$ cat config.mk
export PLATFORM = ihp-sg13g2
export DESIGN_NAME = cnt_timer_ctrl
export DESIGN_NICKNAME = d
export VERILOG_FILES = /design/src/rtl/cnt_timer_ctrl.sv
export SDC_FILE = /design/constraint.sdc
export NUM_CORES = 1
export LEC_CHECK = 0
export BUFFER_PORTS_ARGS = -buffer_cell sg13g2_buf_2
export CAP_MARGIN = 10
export CORE_MARGIN = 25
export CORE_UTILIZATION = 35
export DETAILED_ROUTE_END_ITERATION = 16
export GPL_ROUTABILITY_DRIVEN = 0
export SYNTH_ARGS = -nofsm -noshare
export SYNTH_HDL_FRONTEND = slang
export SYNTH_SLANG_ARGS = --single-unit
$ cat constraint.sdc
create_clock -name clk -period 5 [get_ports clk]
set_input_delay 0.5 -clock clk [delete_from_list [all_inputs] [get_ports clk]]
set_output_delay 0.5 -clock clk [all_outputs]
set_load 0.03 [all_outputs]
$ cat src/rtl/cnt_timer_ctrl.sv
// Command-driven timer controller: sequences a WIDTH-bit up/down counter through a
// prescaler, with one-shot or periodic terminal-count handling.
module cnt_timer_ctrl #(
    parameter int WIDTH = 16,
    parameter int PSC_W = 8
) (
    input  logic             clk,
    input  logic             rst,
    input  logic             cmd_valid,
    output logic             cmd_ready,
    input  logic [1:0]       cmd_op,
    input  logic [WIDTH-1:0] cfg_period,
    input  logic             cfg_dir,
    input  logic             cfg_mode,
    input  logic [PSC_W-1:0] cfg_psc,
    output logic [WIDTH-1:0] count,
    output logic             tick,
    output logic             busy,
    output logic [1:0]       state
);

    typedef enum logic [1:0] {
        IDLE   = 2'b00,
        RUN    = 2'b01,
        PAUSED = 2'b10,
        DONE   = 2'b11
    } state_e;

    localparam logic [1:0] OP_START  = 2'b00;
    localparam logic [1:0] OP_STOP   = 2'b01;
    localparam logic [1:0] OP_PAUSE  = 2'b10;
    localparam logic [1:0] OP_RESUME = 2'b11;

    localparam logic [WIDTH-1:0] CNT_ONE = {{(WIDTH-1){1'b0}}, 1'b1};
    localparam logic [PSC_W-1:0] PSC_ONE = {{(PSC_W-1){1'b0}}, 1'b1};

    state_e           state_q, state_d;
    logic [WIDTH-1:0] count_q, count_d;
    logic [PSC_W-1:0] psc_cnt_q, psc_cnt_d;
    logic [WIDTH-1:0] period_q, period_d;
    logic [PSC_W-1:0] psc_q, psc_d;
    logic             dir_q, dir_d;
    logic             mode_q, mode_d;
    logic             tick_q, tick_d;

    logic             accept;
    logic             step;
    logic [WIDTH-1:0] startVal;
    logic [WIDTH-1:0] endVal;

    always_ff @(posedge clk or posedge rst) begin
        if (rst) begin
            state_q   <= IDLE;
            count_q   <= '0;
            psc_cnt_q <= '0;
            period_q  <= '0;
            psc_q     <= '0;
            dir_q     <= 1'b0;
            mode_q    <= 1'b0;
            tick_q    <= 1'b0;
        end else begin
            state_q   <= state_d;
            count_q   <= count_d;
            psc_cnt_q <= psc_cnt_d;
            period_q  <= period_d;
            psc_q     <= psc_d;
            dir_q     <= dir_d;
            mode_q    <= mode_d;
            tick_q    <= tick_d;
        end
    end

    // An accepted command always takes priority over a prescaler step on the same edge.
    always_comb begin
        state_d   = state_q;
        count_d   = count_q;
        psc_cnt_d = psc_cnt_q;
        period_d  = period_q;
        psc_d     = psc_q;
        dir_d     = dir_q;
        mode_d    = mode_q;
        tick_d    = 1'b0;

        cmd_ready = (state_q != DONE);
        accept    = cmd_valid && cmd_ready;
        step      = (state_q == RUN) && (psc_cnt_q == psc_q);
        startVal  = dir_q ? '0 : period_q;
        endVal    = dir_q ? period_q : '0;

        if (accept) begin
            case (cmd_op)
                OP_START: begin
                    period_d  = cfg_period;
                    psc_d     = cfg_psc;
                    dir_d     = cfg_dir;
                    mode_d    = cfg_mode;
                    count_d   = cfg_dir ? '0 : cfg_period;
                    psc_cnt_d = '0;
                    state_d   = RUN;
                end
                OP_STOP: begin
                    psc_cnt_d = '0;
                    state_d   = IDLE;
                end
                OP_PAUSE: begin
                    if (state_q == RUN) begin
                        state_d = PAUSED;
                    end
                end
                OP_RESUME: begin
                    if (state_q == PAUSED) begin
                        state_d = RUN;
                    end
                end
                default: begin
                    state_d = state_q;
                end
            endcase
        end else begin
            case (state_q)
                RUN: begin
                    if (step) begin
                        psc_cnt_d = '0;
                        if (count_q != endVal) begin
                            count_d = dir_q ? (count_q + CNT_ONE) : (count_q - CNT_ONE);
                        end else begin
                            tick_d = 1'b1;
                            if (mode_q) begin
                                count_d = startVal;
                            end else begin
                                state_d = DONE;
                            end
                        end
                    end else begin
                        psc_cnt_d = psc_cnt_q + PSC_ONE;
                    end
                end
                DONE: begin
                    state_d = IDLE;
                end
                default: begin
                    state_d = state_q;
                end
            endcase
        end
    end

    assign count = count_q;
    assign tick  = tick_q;
    assign busy  = (state_q != IDLE);
    assign state = state_q;

endmodule

==> flow_metrics.env, run 1 <==
export IMPL_drtPass1Iterations=4
export IMPL_viasPerCell=6.65
export IMPL_relSlewSlack_pct=85.3
export IMPL_clock_latency_ns=0.25
export IMPL_area_growth_pct=6.30
export IMPL_place_ws_ns=2.92
export IMPL_required_ns=5.13
export IMPL_grt_pass1_vias=3238
export IMPL_finClkSkew_ns=0.00841
export IMPL_grt_usage_pct=5.57
export IMPL_synth_cell_type_count=32
export IMPL_numCtsBuffers=9
export IMPL_portBuffers=51
export IMPL_yosysTopAreaCell="dfrbpq_1"
export IMPL_synth_top_area_share_pct=39.0
export IMPL_synth_area_top_cells="dfrbpq_1 39%, mux2_1 11%, xor2_1 4.8%"
export IMPL_overflow=0
export IMPL_grt_max_degree=9
export IMPL_finalHoldViolCount=0
export IMPL_h_tree_depth=3
export IMPL_wirelength_mm=14.6
export IMPL_cts_clk_slew_worst_paths_ns=0.06
export IMPL_n_antenna_cell=0
export IMPL_dieArea_um2=35300
export IMPL_core_um2=18700
export IMPL_syn_cell_area_um2=6660
export IMPL_worst_slack_ns=2.86
export IMPL_ios=52
export IMPL_cp_start_kind="flop"
export IMPL_fmax_mhz=468
export IMPL_synth_ff_type="dfrbpq_1"
export IMPL_power_density_nw_per_um2=221
export IMPL_dpl_hpwl_mm=11.7
export IMPL_fin_setup_tns_ns=0
export IMPL_max_slew_worst_pin_slew_ns=0.370
export IMPL_drt_iter0_drc=236
export IMPL_endpoint_kind="flop"
export IMPL_postCtsSetupRepairBufs=0
export IMPL_worstSetupPathType="reg2reg"
export IMPL_fin_crit_sh_pct=42.7
export IMPL_grt_pass1_wl_mm=22.7
export IMPL_yosysWarnings=1
export IMPL_yosysSeqAreaShare_pct=39.0
export IMPL_clock_sinks=53
export IMPL_slew_viol_final=0
export IMPL_n_tap_cell=0
export IMPL_ys_ff_latch=53
export IMPL_drv_fanout=0
export IMPL_route_vias_total=3213
export IMPL_wire_per_inst_um=30.3
export IMPL_grt_setup_unrepaired="false"
export IMPL_cp_data_arrival_time_ns=2.27
export IMPL_cap_violations=0
export IMPL_start_util_pct=35.6
export IMPL_die_y_um=188
export IMPL_clk_path_buf_depth=2
export IMPL_cts_resized=0
export IMPL_rrSetupSlack_ns=2.86
export IMPL_peakVddDrop_mv=4.10
export IMPL_cts_root_buf="buf_4"
export IMPL_die_x_um=188
export IMPL_setup_viol=0
export IMPL_netlist_instances=420
export IMPL_syn_area_per_cell_um2=15.8
export IMPL_rows=36
export IMPL_path_max_fanout=8
export IMPL_syn_nets=451
export IMPL_fin_crit_ns=2.14
export IMPL_cts_tree="done"
export IMPL_antenna_found_initial=0
export IMPL_drive_gt1_share_pct=12.8
export IMPL_drt_drc_violations_left=0
export IMPL_p_leak_nw=751
export IMPL_ant_nets=0
export IMPL_status="completed"
export IMPL_min_path_type="reg2reg"
export IMPL_fin_nets=513
export IMPL_hold_buffers=0
report_power, final:
group	total, mW	internal [mW]	switching (mW)
clock network	0.164	0.0683	0.0950
logic	0.566	0.250	0.316
registers	0.830	0.729	0.102
total	1.56	1.05	0.513
cell usage after synthesis, drive strengths merged (13+ instances only):
library cell,number
xnor2,13
nor2,27
nand4,13
nand2,28
a22oi,13
nand3,13
xor2,22
mux2,42
dfrbpq,53
nor4,14
a21oi,22
o21ai,25
inv,27
buf,36
routing by layer:
metal | global-route usage [%] | vias up | routed length (um)
Metal1 | - | 1641 | -
Metal2 | 13.8 | 1469 | 7390
Metal3 | 8.87 | 103 | 6650
Metal4 | 0.124 | 0 | 601
Metal5 | 0 | - | 0
final timing paths:
kind                                                from                  endpoint  depth (start not counted)
worst min register to register  psc_cnt_q[0]$_DFFE_PP0P_  psc_cnt_q[0]$_DFFE_PP0P_                          2
worst max-delay path                   dir_q$_DFFE_PP0P_      count[0]$_DFFE_PP0P_                         11
worst max register to register         dir_q$_DFFE_PP0P_      count[0]$_DFFE_PP0P_                         11
max in group asynchronous                            rst      count[3]$_DFFE_PP0P_                          5
min in group asynchronous                            rst      psc_q[7]$_DFFE_PP0P_                          2
worst min-delay path            psc_cnt_q[0]$_DFFE_PP0P_  psc_cnt_q[0]$_DFFE_PP0P_                          2
per-stage QoR:
step / instances / instance area (um^2) / hold slack, ns / utilization, % / power [mW]
floorplan: 420 / 6660 / 0.282 / - / 1.27
global placement: 471 / 6930 / 0.304 / 37.1 / 1.39
detailed placement: 471 / 6930 / 0.307 / 37.1 / 1.40
CTS: 483 / 7070 / 0.324 / 37.9 / 1.57
global route: 483 / 7070 / 0.341 / 37.9 / 1.65
finish: 483 / 7070 / 0.321 / 37.9 / 1.56
placed cells by master, fill, tap and decap left out, drive strengths merged, types with 10 or more instances in the layout:
master,Yosys,final
nand2,28,28
dfrbpq,53,53
mux2,42,42
nand4,13,13
xnor2,13,13
xor2,22,22
nor2,27,27
nand3,13,13
buf,36,96
o21ai,25,25
nor3,12,12
nand2b,10,10
a21oi,22,22
nor4,14,14
a221oi,12,12
a22oi,13,13
inv,27,30
sequential cells by signal, summed over array words and instances (netlist names):
| name | flops |
|---|---|
| state | 2 |
| psc_q | 8 |
| period_q | 16 |
| tick | 1 |
| dir_q | 1 |
| count | 16 |
| psc_cnt_q | 8 |
| mode_q | 1 |
critical path: stages (launching register included):
cell	delay, ns
dfrbpq_1	0.24
inv_1	0.14
buf_1	0.17
buf_1	0.18
nor2_1	0.07
o21ai_1	0.09
nand4_1	0.21
nor3_2	0.24
buf_1	0.28
mux2_1	0.21
o21ai_1	0.09
mux2_1	0.11
final cells by class:
class,instances,area [um^2]
Fill cell,1219,11600
Multi-Input combinational cell,304,3460
Sequential cell,53,2600
Timing Repair Buffer,87,724
Inverter,27,147
Clock buffer,9,131
Clock inverter,3,16.3
logic make-up (layout without fill, tap and decap cells):
| kind of cell | Yosys count | in the layout | share of synthesized area, % |
|---|---|---|---|
| AND/OR/NAND/NOR | 146 | 146 | 20.0 |
| XOR/XNOR | 35 | 35 | 7.63 |
| buffers and inverters | 63 | 126 | 9.00 |
| AO/OA/AOI/OAI | 81 | 81 | 12.9 |
| flip-flops | 53 | 53 | 39.0 |
| multiplexers | 42 | 42 | 11.5 |
Power figures use the tool's default switching activity.
==> inputs of run 2 (changes only) <==
- clock period: 5 -> 1.9 ns (I/O delays scaled with it)
==> run 2 against run 1 <==
Net effect:
- worst hold slack worse by 0.19 ns
- utilization increased by 1.0 points
- sequential share of layout area down 0.94 points
- global-route usage about the same
==> flow_metrics.env, run 2 (synthesized netlist as in run 1, its figures left out) <==
export IMPL_fin_setup_tns_ns=0
export IMPL_wire_per_inst_um=29.7
export IMPL_required_ns=2.01
export IMPL_n_antenna_cell=0
export IMPL_grt_setup_unrepaired="false"
export IMPL_placed_area_um2=7050
export IMPL_grt_pass1_vias=3246
export IMPL_final_cell_area_um2=7260
export IMPL_start_util_pct=35.6
export IMPL_relSlewSlack_pct=82.6
export IMPL_die_x_um=188
export IMPL_drv_fanout=0
export IMPL_rows=36
export IMPL_endpoint_kind="flop"
export IMPL_fmax_mhz=582
export IMPL_viasPerCell=6.54
export IMPL_drt_drc_violations_left=0
export IMPL_grt_usage_pct=5.60
export IMPL_fin_crit_sh_pct=90.5
export IMPL_clk_path_buf_depth=2
export IMPL_cp_start_kind="flop"
export IMPL_dpl_hpwl_mm=11.9
export IMPL_power_density_nw_per_um2=571
export IMPL_antenna_found_initial=0
export IMPL_clock_latency_ns=0.25
export IMPL_mostFrequentLayoutCell="buf_2"
export IMPL_cts_clk_slew_worst_paths_ns=0.05
export IMPL_cap_violations=0
export IMPL_die_y_um=188
export IMPL_cts_tree="done"
export IMPL_finClkSkew_ns=0.0116
export IMPL_cts_root_buf="buf_4"
export IMPL_area_growth_pct=9.16
export IMPL_drt_iter0_drc=213
export IMPL_layout_common_cells="57 x buf_2, 52 x dfrbpq_1, 43 x buf_1, 42 x mux2_1, 30 x inv_1"
export IMPL_h_tree_depth=3
export IMPL_numCtsBuffers=9
export IMPL_dieArea_um2=35300
export IMPL_grt_max_degree=9
export IMPL_worstSetupPathType="reg2reg"
export IMPL_grt_pass1_wl_mm=22.9
export IMPL_cp_data_arrival_time_ns=1.83
export IMPL_overflow=0
export IMPL_fin_crit_ns=1.72
export IMPL_status="completed"
export IMPL_core_um2=18700
export IMPL_p_leak_nw=742
export IMPL_ant_nets=0
export IMPL_finalHoldViolCount=0
export IMPL_slew_viol_final=0
export IMPL_portBuffers=51
export IMPL_min_path_type="in2reg"
export IMPL_drive_gt1_share_pct=14.8
export IMPL_route_vias_total=3263
export IMPL_max_slew_worst_pin_slew_ns=0.437
export IMPL_drtPass1Iterations=4
export IMPL_fin_nets=529
export IMPL_n_tap_cell=0
export IMPL_ios=52
export IMPL_wirelength_mm=14.8
export IMPL_path_max_fanout=7
export IMPL_peakVddDrop_mv=3.59
export IMPL_setup_viol=0
export IMPL_clock_sinks=53
run 2: cell count changes in the layout (fill, tap and decap cells not counted):
cell	change
buf_8	+2
dfrbpq_1	-1
nor4_2	+2
buf_1	+7
nor4_1	-2
buf_4	+1
buf_2	+6
dfrbpq_2	+1
run 2: final cells by class:
cell class	count	area (um^2)
multi-input cells	304	3480
fillers	1208	11400
flip-flops and latches	53	2600
inverters	27	147
clock buffers	9	131
repair buffers	103	891
clock inverters	3	16.3
run 2: power by group:
part	switching (mW)	internal (mW)
logic	0.836	0.676
registers	0.283	1.92
clock network	0.255	0.180
run 2: per-layer routing:
metal | vias up | routed length, um | track usage, %
Metal1 | 1677 | - | -
Metal2 | 1502 | 7690 | 14.1
Metal3 | 84 | 6700 | 8.90
Metal4 | 0 | 414 | 0
Metal5 | - | 0 | 0
run 2: repair_timing:
| action | in CTS | in global routing |
|---|---|---|
| hold buffers | 0 | 0 |
| endpoints found under the setup margin | 0 | 17 |
| setup buffers | 0 | 5 |
| gates resized for setup | 0 | 6 |
run 2: critical path, stage by stage, from the launching register on:
cell	delay, ns
dfrbpq_1	0.27
inv_1	0.13
a221oi_1	0.16
a21oi_1	0.07
or3_1	0.23
or3_1	0.24
buf_4	0.13
nor3_1	0.14
a221oi_1	0.11
o21ai_1	0.11
run 2: through the flow:
step                      worst slack, ns  hold slack [ns]  power, mW  instances  utilization, %
after floorplan                     0.222            0.275       3.35        420               -
after global placement              0.198            0.300       3.68        482            37.7
after detailed placement            0.107            0.306       3.71        482            37.7
after CTS                          0.0673            0.117       4.14        494            38.5
after global routing               0.0407            0.107       4.40        499            38.9
final                               0.181            0.132       4.15        499            38.9
run 2: path summary, 6_finish.rpt:
path / from / endpoint / slack (ns) / cells after the start
worst max-delay path: count[3]$_DFFE_PP0P_ / count[15]$_DFFE_PP0P_ / 0.18 / 9
worst min-delay path: cmd_valid / state[1]$_DFFE_PP0P_ / 0.13 / 2
worst max register to register: count[3]$_DFFE_PP0P_ / count[15]$_DFFE_PP0P_ / 0.18 / 9
worst min register to register: psc_cnt_q[0]$_DFFE_PP0P_ / psc_cnt_q[0]$_DFFE_PP0P_ / 0.32 / 2
max in group asynchronous: rst / period_q[2]$_DFFE_PP0P_ / 1.13 / 4
min in group asynchronous: rst / psc_q[1]$_DFFE_PP0P_ / 0.22 / 2
==> inputs of run 3 (changes only) <==
- CORE_MARGIN: 25 -> unset
==> run 3 against run 2 <==
Net effect:
- global-route usage grew 0.96 points
- clock-buffer cell count is the same
- fmax shrank 1.2%
- via count grew 2.6%
- power grew 0.38%
- sequential power is essentially flat
- first-iteration DRC count grew 54%
- wire length shrank 2.7%
- die area shrank 15%
- clock power is essentially flat
- clock skew grew 0.0030 ns
- largest power group unchanged
- highest routed layer unchanged
==> flow_metrics.env, run 3 (synthesized netlist as in run 1, its figures left out) <==
export IMPL_fin_crit_ns=1.74
export IMPL_grt_max_degree=9
export IMPL_clock_sinks=53
export IMPL_antenna_found_initial=0
export IMPL_fin_setup_tns_ns=0
export IMPL_ios=52
export IMPL_grt_pass1_vias=3406
export IMPL_fillers=1197
export IMPL_fmax_mhz=574
export IMPL_rows=36
export IMPL_cp_data_arrival_time_ns=1.88
export IMPL_p_sw_mw=1.38
export IMPL_grt_usage_pct=6.57
export IMPL_cp_start_kind="flop"
export IMPL_swShare_pct=33.1
export IMPL_finalHoldViolCount=0
export IMPL_portBuffers=51
export IMPL_finClkSkew_ns=0.0146
export IMPL_combPwrFrac_pct=36.6
export IMPL_cap_violations=0
export IMPL_viasPerCell=6.76
export IMPL_ant_nets=0
export IMPL_wire_per_inst_um=29.1
export IMPL_dpl_hpwl_mm=11.4
export IMPL_cts_tree="done"
export IMPL_n_antenna_cell=0
export IMPL_slew_viol_final=0
export IMPL_endpoint_kind="flop"
export IMPL_peakVddDrop_mv=4.68
export IMPL_setup_viol=0
export IMPL_final_core_util_pct=38.7
export IMPL_core_um2=18700
export IMPL_numCtsBuffers=9
export IMPL_h_tree_depth=3
export IMPL_drt_drc_violations_left=0
export IMPL_multi_input_area_um2=3480
export IMPL_grt_setup_unrepaired="false"
export IMPL_max_slew_worst_pin_slew_ns=0.424
export IMPL_n_tap_cell=0
export IMPL_drt_iter0_drc=328
export IMPL_wirelength_mm=14.4
export IMPL_drtPass1Iterations=4
export IMPL_p_clk_share_pct=10.5
export IMPL_worstSetupPathType="reg2reg"
export IMPL_cts_clk_slew_worst_paths_ns=0.06
export IMPL_relSlewSlack_pct=83.1
export IMPL_area_growth_pct=8.70
export IMPL_fin_nets=525
export IMPL_fin_crit_sh_pct=91.6
export IMPL_start_util_pct=35.6
export IMPL_drv_fanout=0
export IMPL_pwr_share_seq_pct=53.0
export IMPL_drive_gt1_share_pct=14.1
export IMPL_overflow=0
export IMPL_layout_common_cells="53 x dfrbpq_1, 53 x buf_2, 42 x mux2_1, 42 x buf_1, 30 x inv_1"
export IMPL_p_leak_nw=744
export IMPL_dieArea_um2=29900
export IMPL_die_y_um=173
export IMPL_clk_path_buf_depth=2
export IMPL_min_path_type="in2reg"
export IMPL_route_vias_total=3348
export IMPL_grt_pass1_wl_mm=22.8
export IMPL_power_density_nw_per_um2=576
export IMPL_cts_root_buf="buf_4"
export IMPL_die_x_um=173
export IMPL_required_ns=2.04
export IMPL_clock_latency_ns=0.25
export IMPL_ff_latch_area_um2=2600
export IMPL_path_max_fanout=8
export IMPL_status="completed"
export IMPL_internal_power_mw=2.79
==> run 3: worst paths after layout <==
| check | start | endpoint | slack (ns) | cells after the start |
|---|---|---|---|---|
| worst max-delay path | dir_q$_DFFE_PP0P_ | count[11]$_DFFE_PP0P_ | 0.16 | 11 |
| worst min-delay path | cfg_period[4] | period_q[4]$_DFFE_PP0P_ | 0.13 | 2 |
| worst max register to register | dir_q$_DFFE_PP0P_ | count[11]$_DFFE_PP0P_ | 0.16 | 11 |
| worst min register to register | psc_cnt_q[0]$_DFFE_PP0P_ | psc_cnt_q[0]$_DFFE_PP0P_ | 0.32 | 2 |
| max in group asynchronous | rst | count[2]$_DFFE_PP0P_ | 1.10 | 4 |
| min in group asynchronous | rst | psc_cnt_q[1]$_DFFE_PP0P_ | 0.26 | 2 |
==> run 3: final cells by class <==
class | instances | area share, %
clock inverters | 3 | 0.226
repair buffers | 99 | 11.9
multi-input cells | 304 | 48.1
flip-flops and latches | 53 | 35.9
clock buffers | 9 | 1.81
inverters | 27 | 2.03
==> run 3: metrics by stage <==
stage | hold slack [ns] | power, mW | area (um^2) | worst slack, ns | std cells
after detailed placement | 0.307 | 3.71 | 7050 | 0.120 | 482
after CTS | 0.120 | 4.15 | 7200 | 0.0955 | 494
after floorplan | 0.275 | 3.35 | 6660 | 0.222 | 420
final | 0.131 | 4.17 | 7230 | 0.159 | 495
after global placement | 0.305 | 3.68 | 7050 | 0.168 | 482
after global routing | 0.112 | 4.41 | 7230 | 0.000101 | 495
==> run 3: critical path: stages, from the launching register on <==
cell and delay (ns):
dfrbpq_1 0.21, buf_8 0.10, buf_1 0.11, xor2_1 0.12
a22oi_1 0.11, nand4_1 0.13, buf_4 0.12, nor3_2 0.07
buf_1 0.20, nand4_1 0.17, a221oi_1 0.16, a21o_1 0.14
==> run 3: power groups by stage <==
| stage | combinational, mW | sequential [mW] | clock, mW |
|---|---|---|---|
| 2_1_floorplan | 1.15 | 2.21 | 0 |
| 3_3_place_gp | 1.46 | 2.22 | 0 |
| 5_1_grt | 1.67 | 2.25 | 0.487 |
| 4_1_cts | 1.50 | 2.20 | 0.448 |
| 3_5_place_dp | 1.49 | 2.22 | 0 |
| 6_report | 1.52 | 2.21 | 0.436 |
==> run 3: routing by layer <==
metal | wire (um) | track usage (%) | part of all wire [%]
Metal2 | 7220 | 16.6 | 50
Metal3 | 6610 | 10.4 | 46
Metal4 | 573 | 0 | 4.0
Metal5 | 0 | 0 | 0
==> run 3: timing repair <==
item                       4_1_cts  5_1_grt
setup buffers                    0        1
hold endpoints to repair         0        0
resized for setup                0        2
hold buffers                     0        0
setup endpoints to repair        0       15
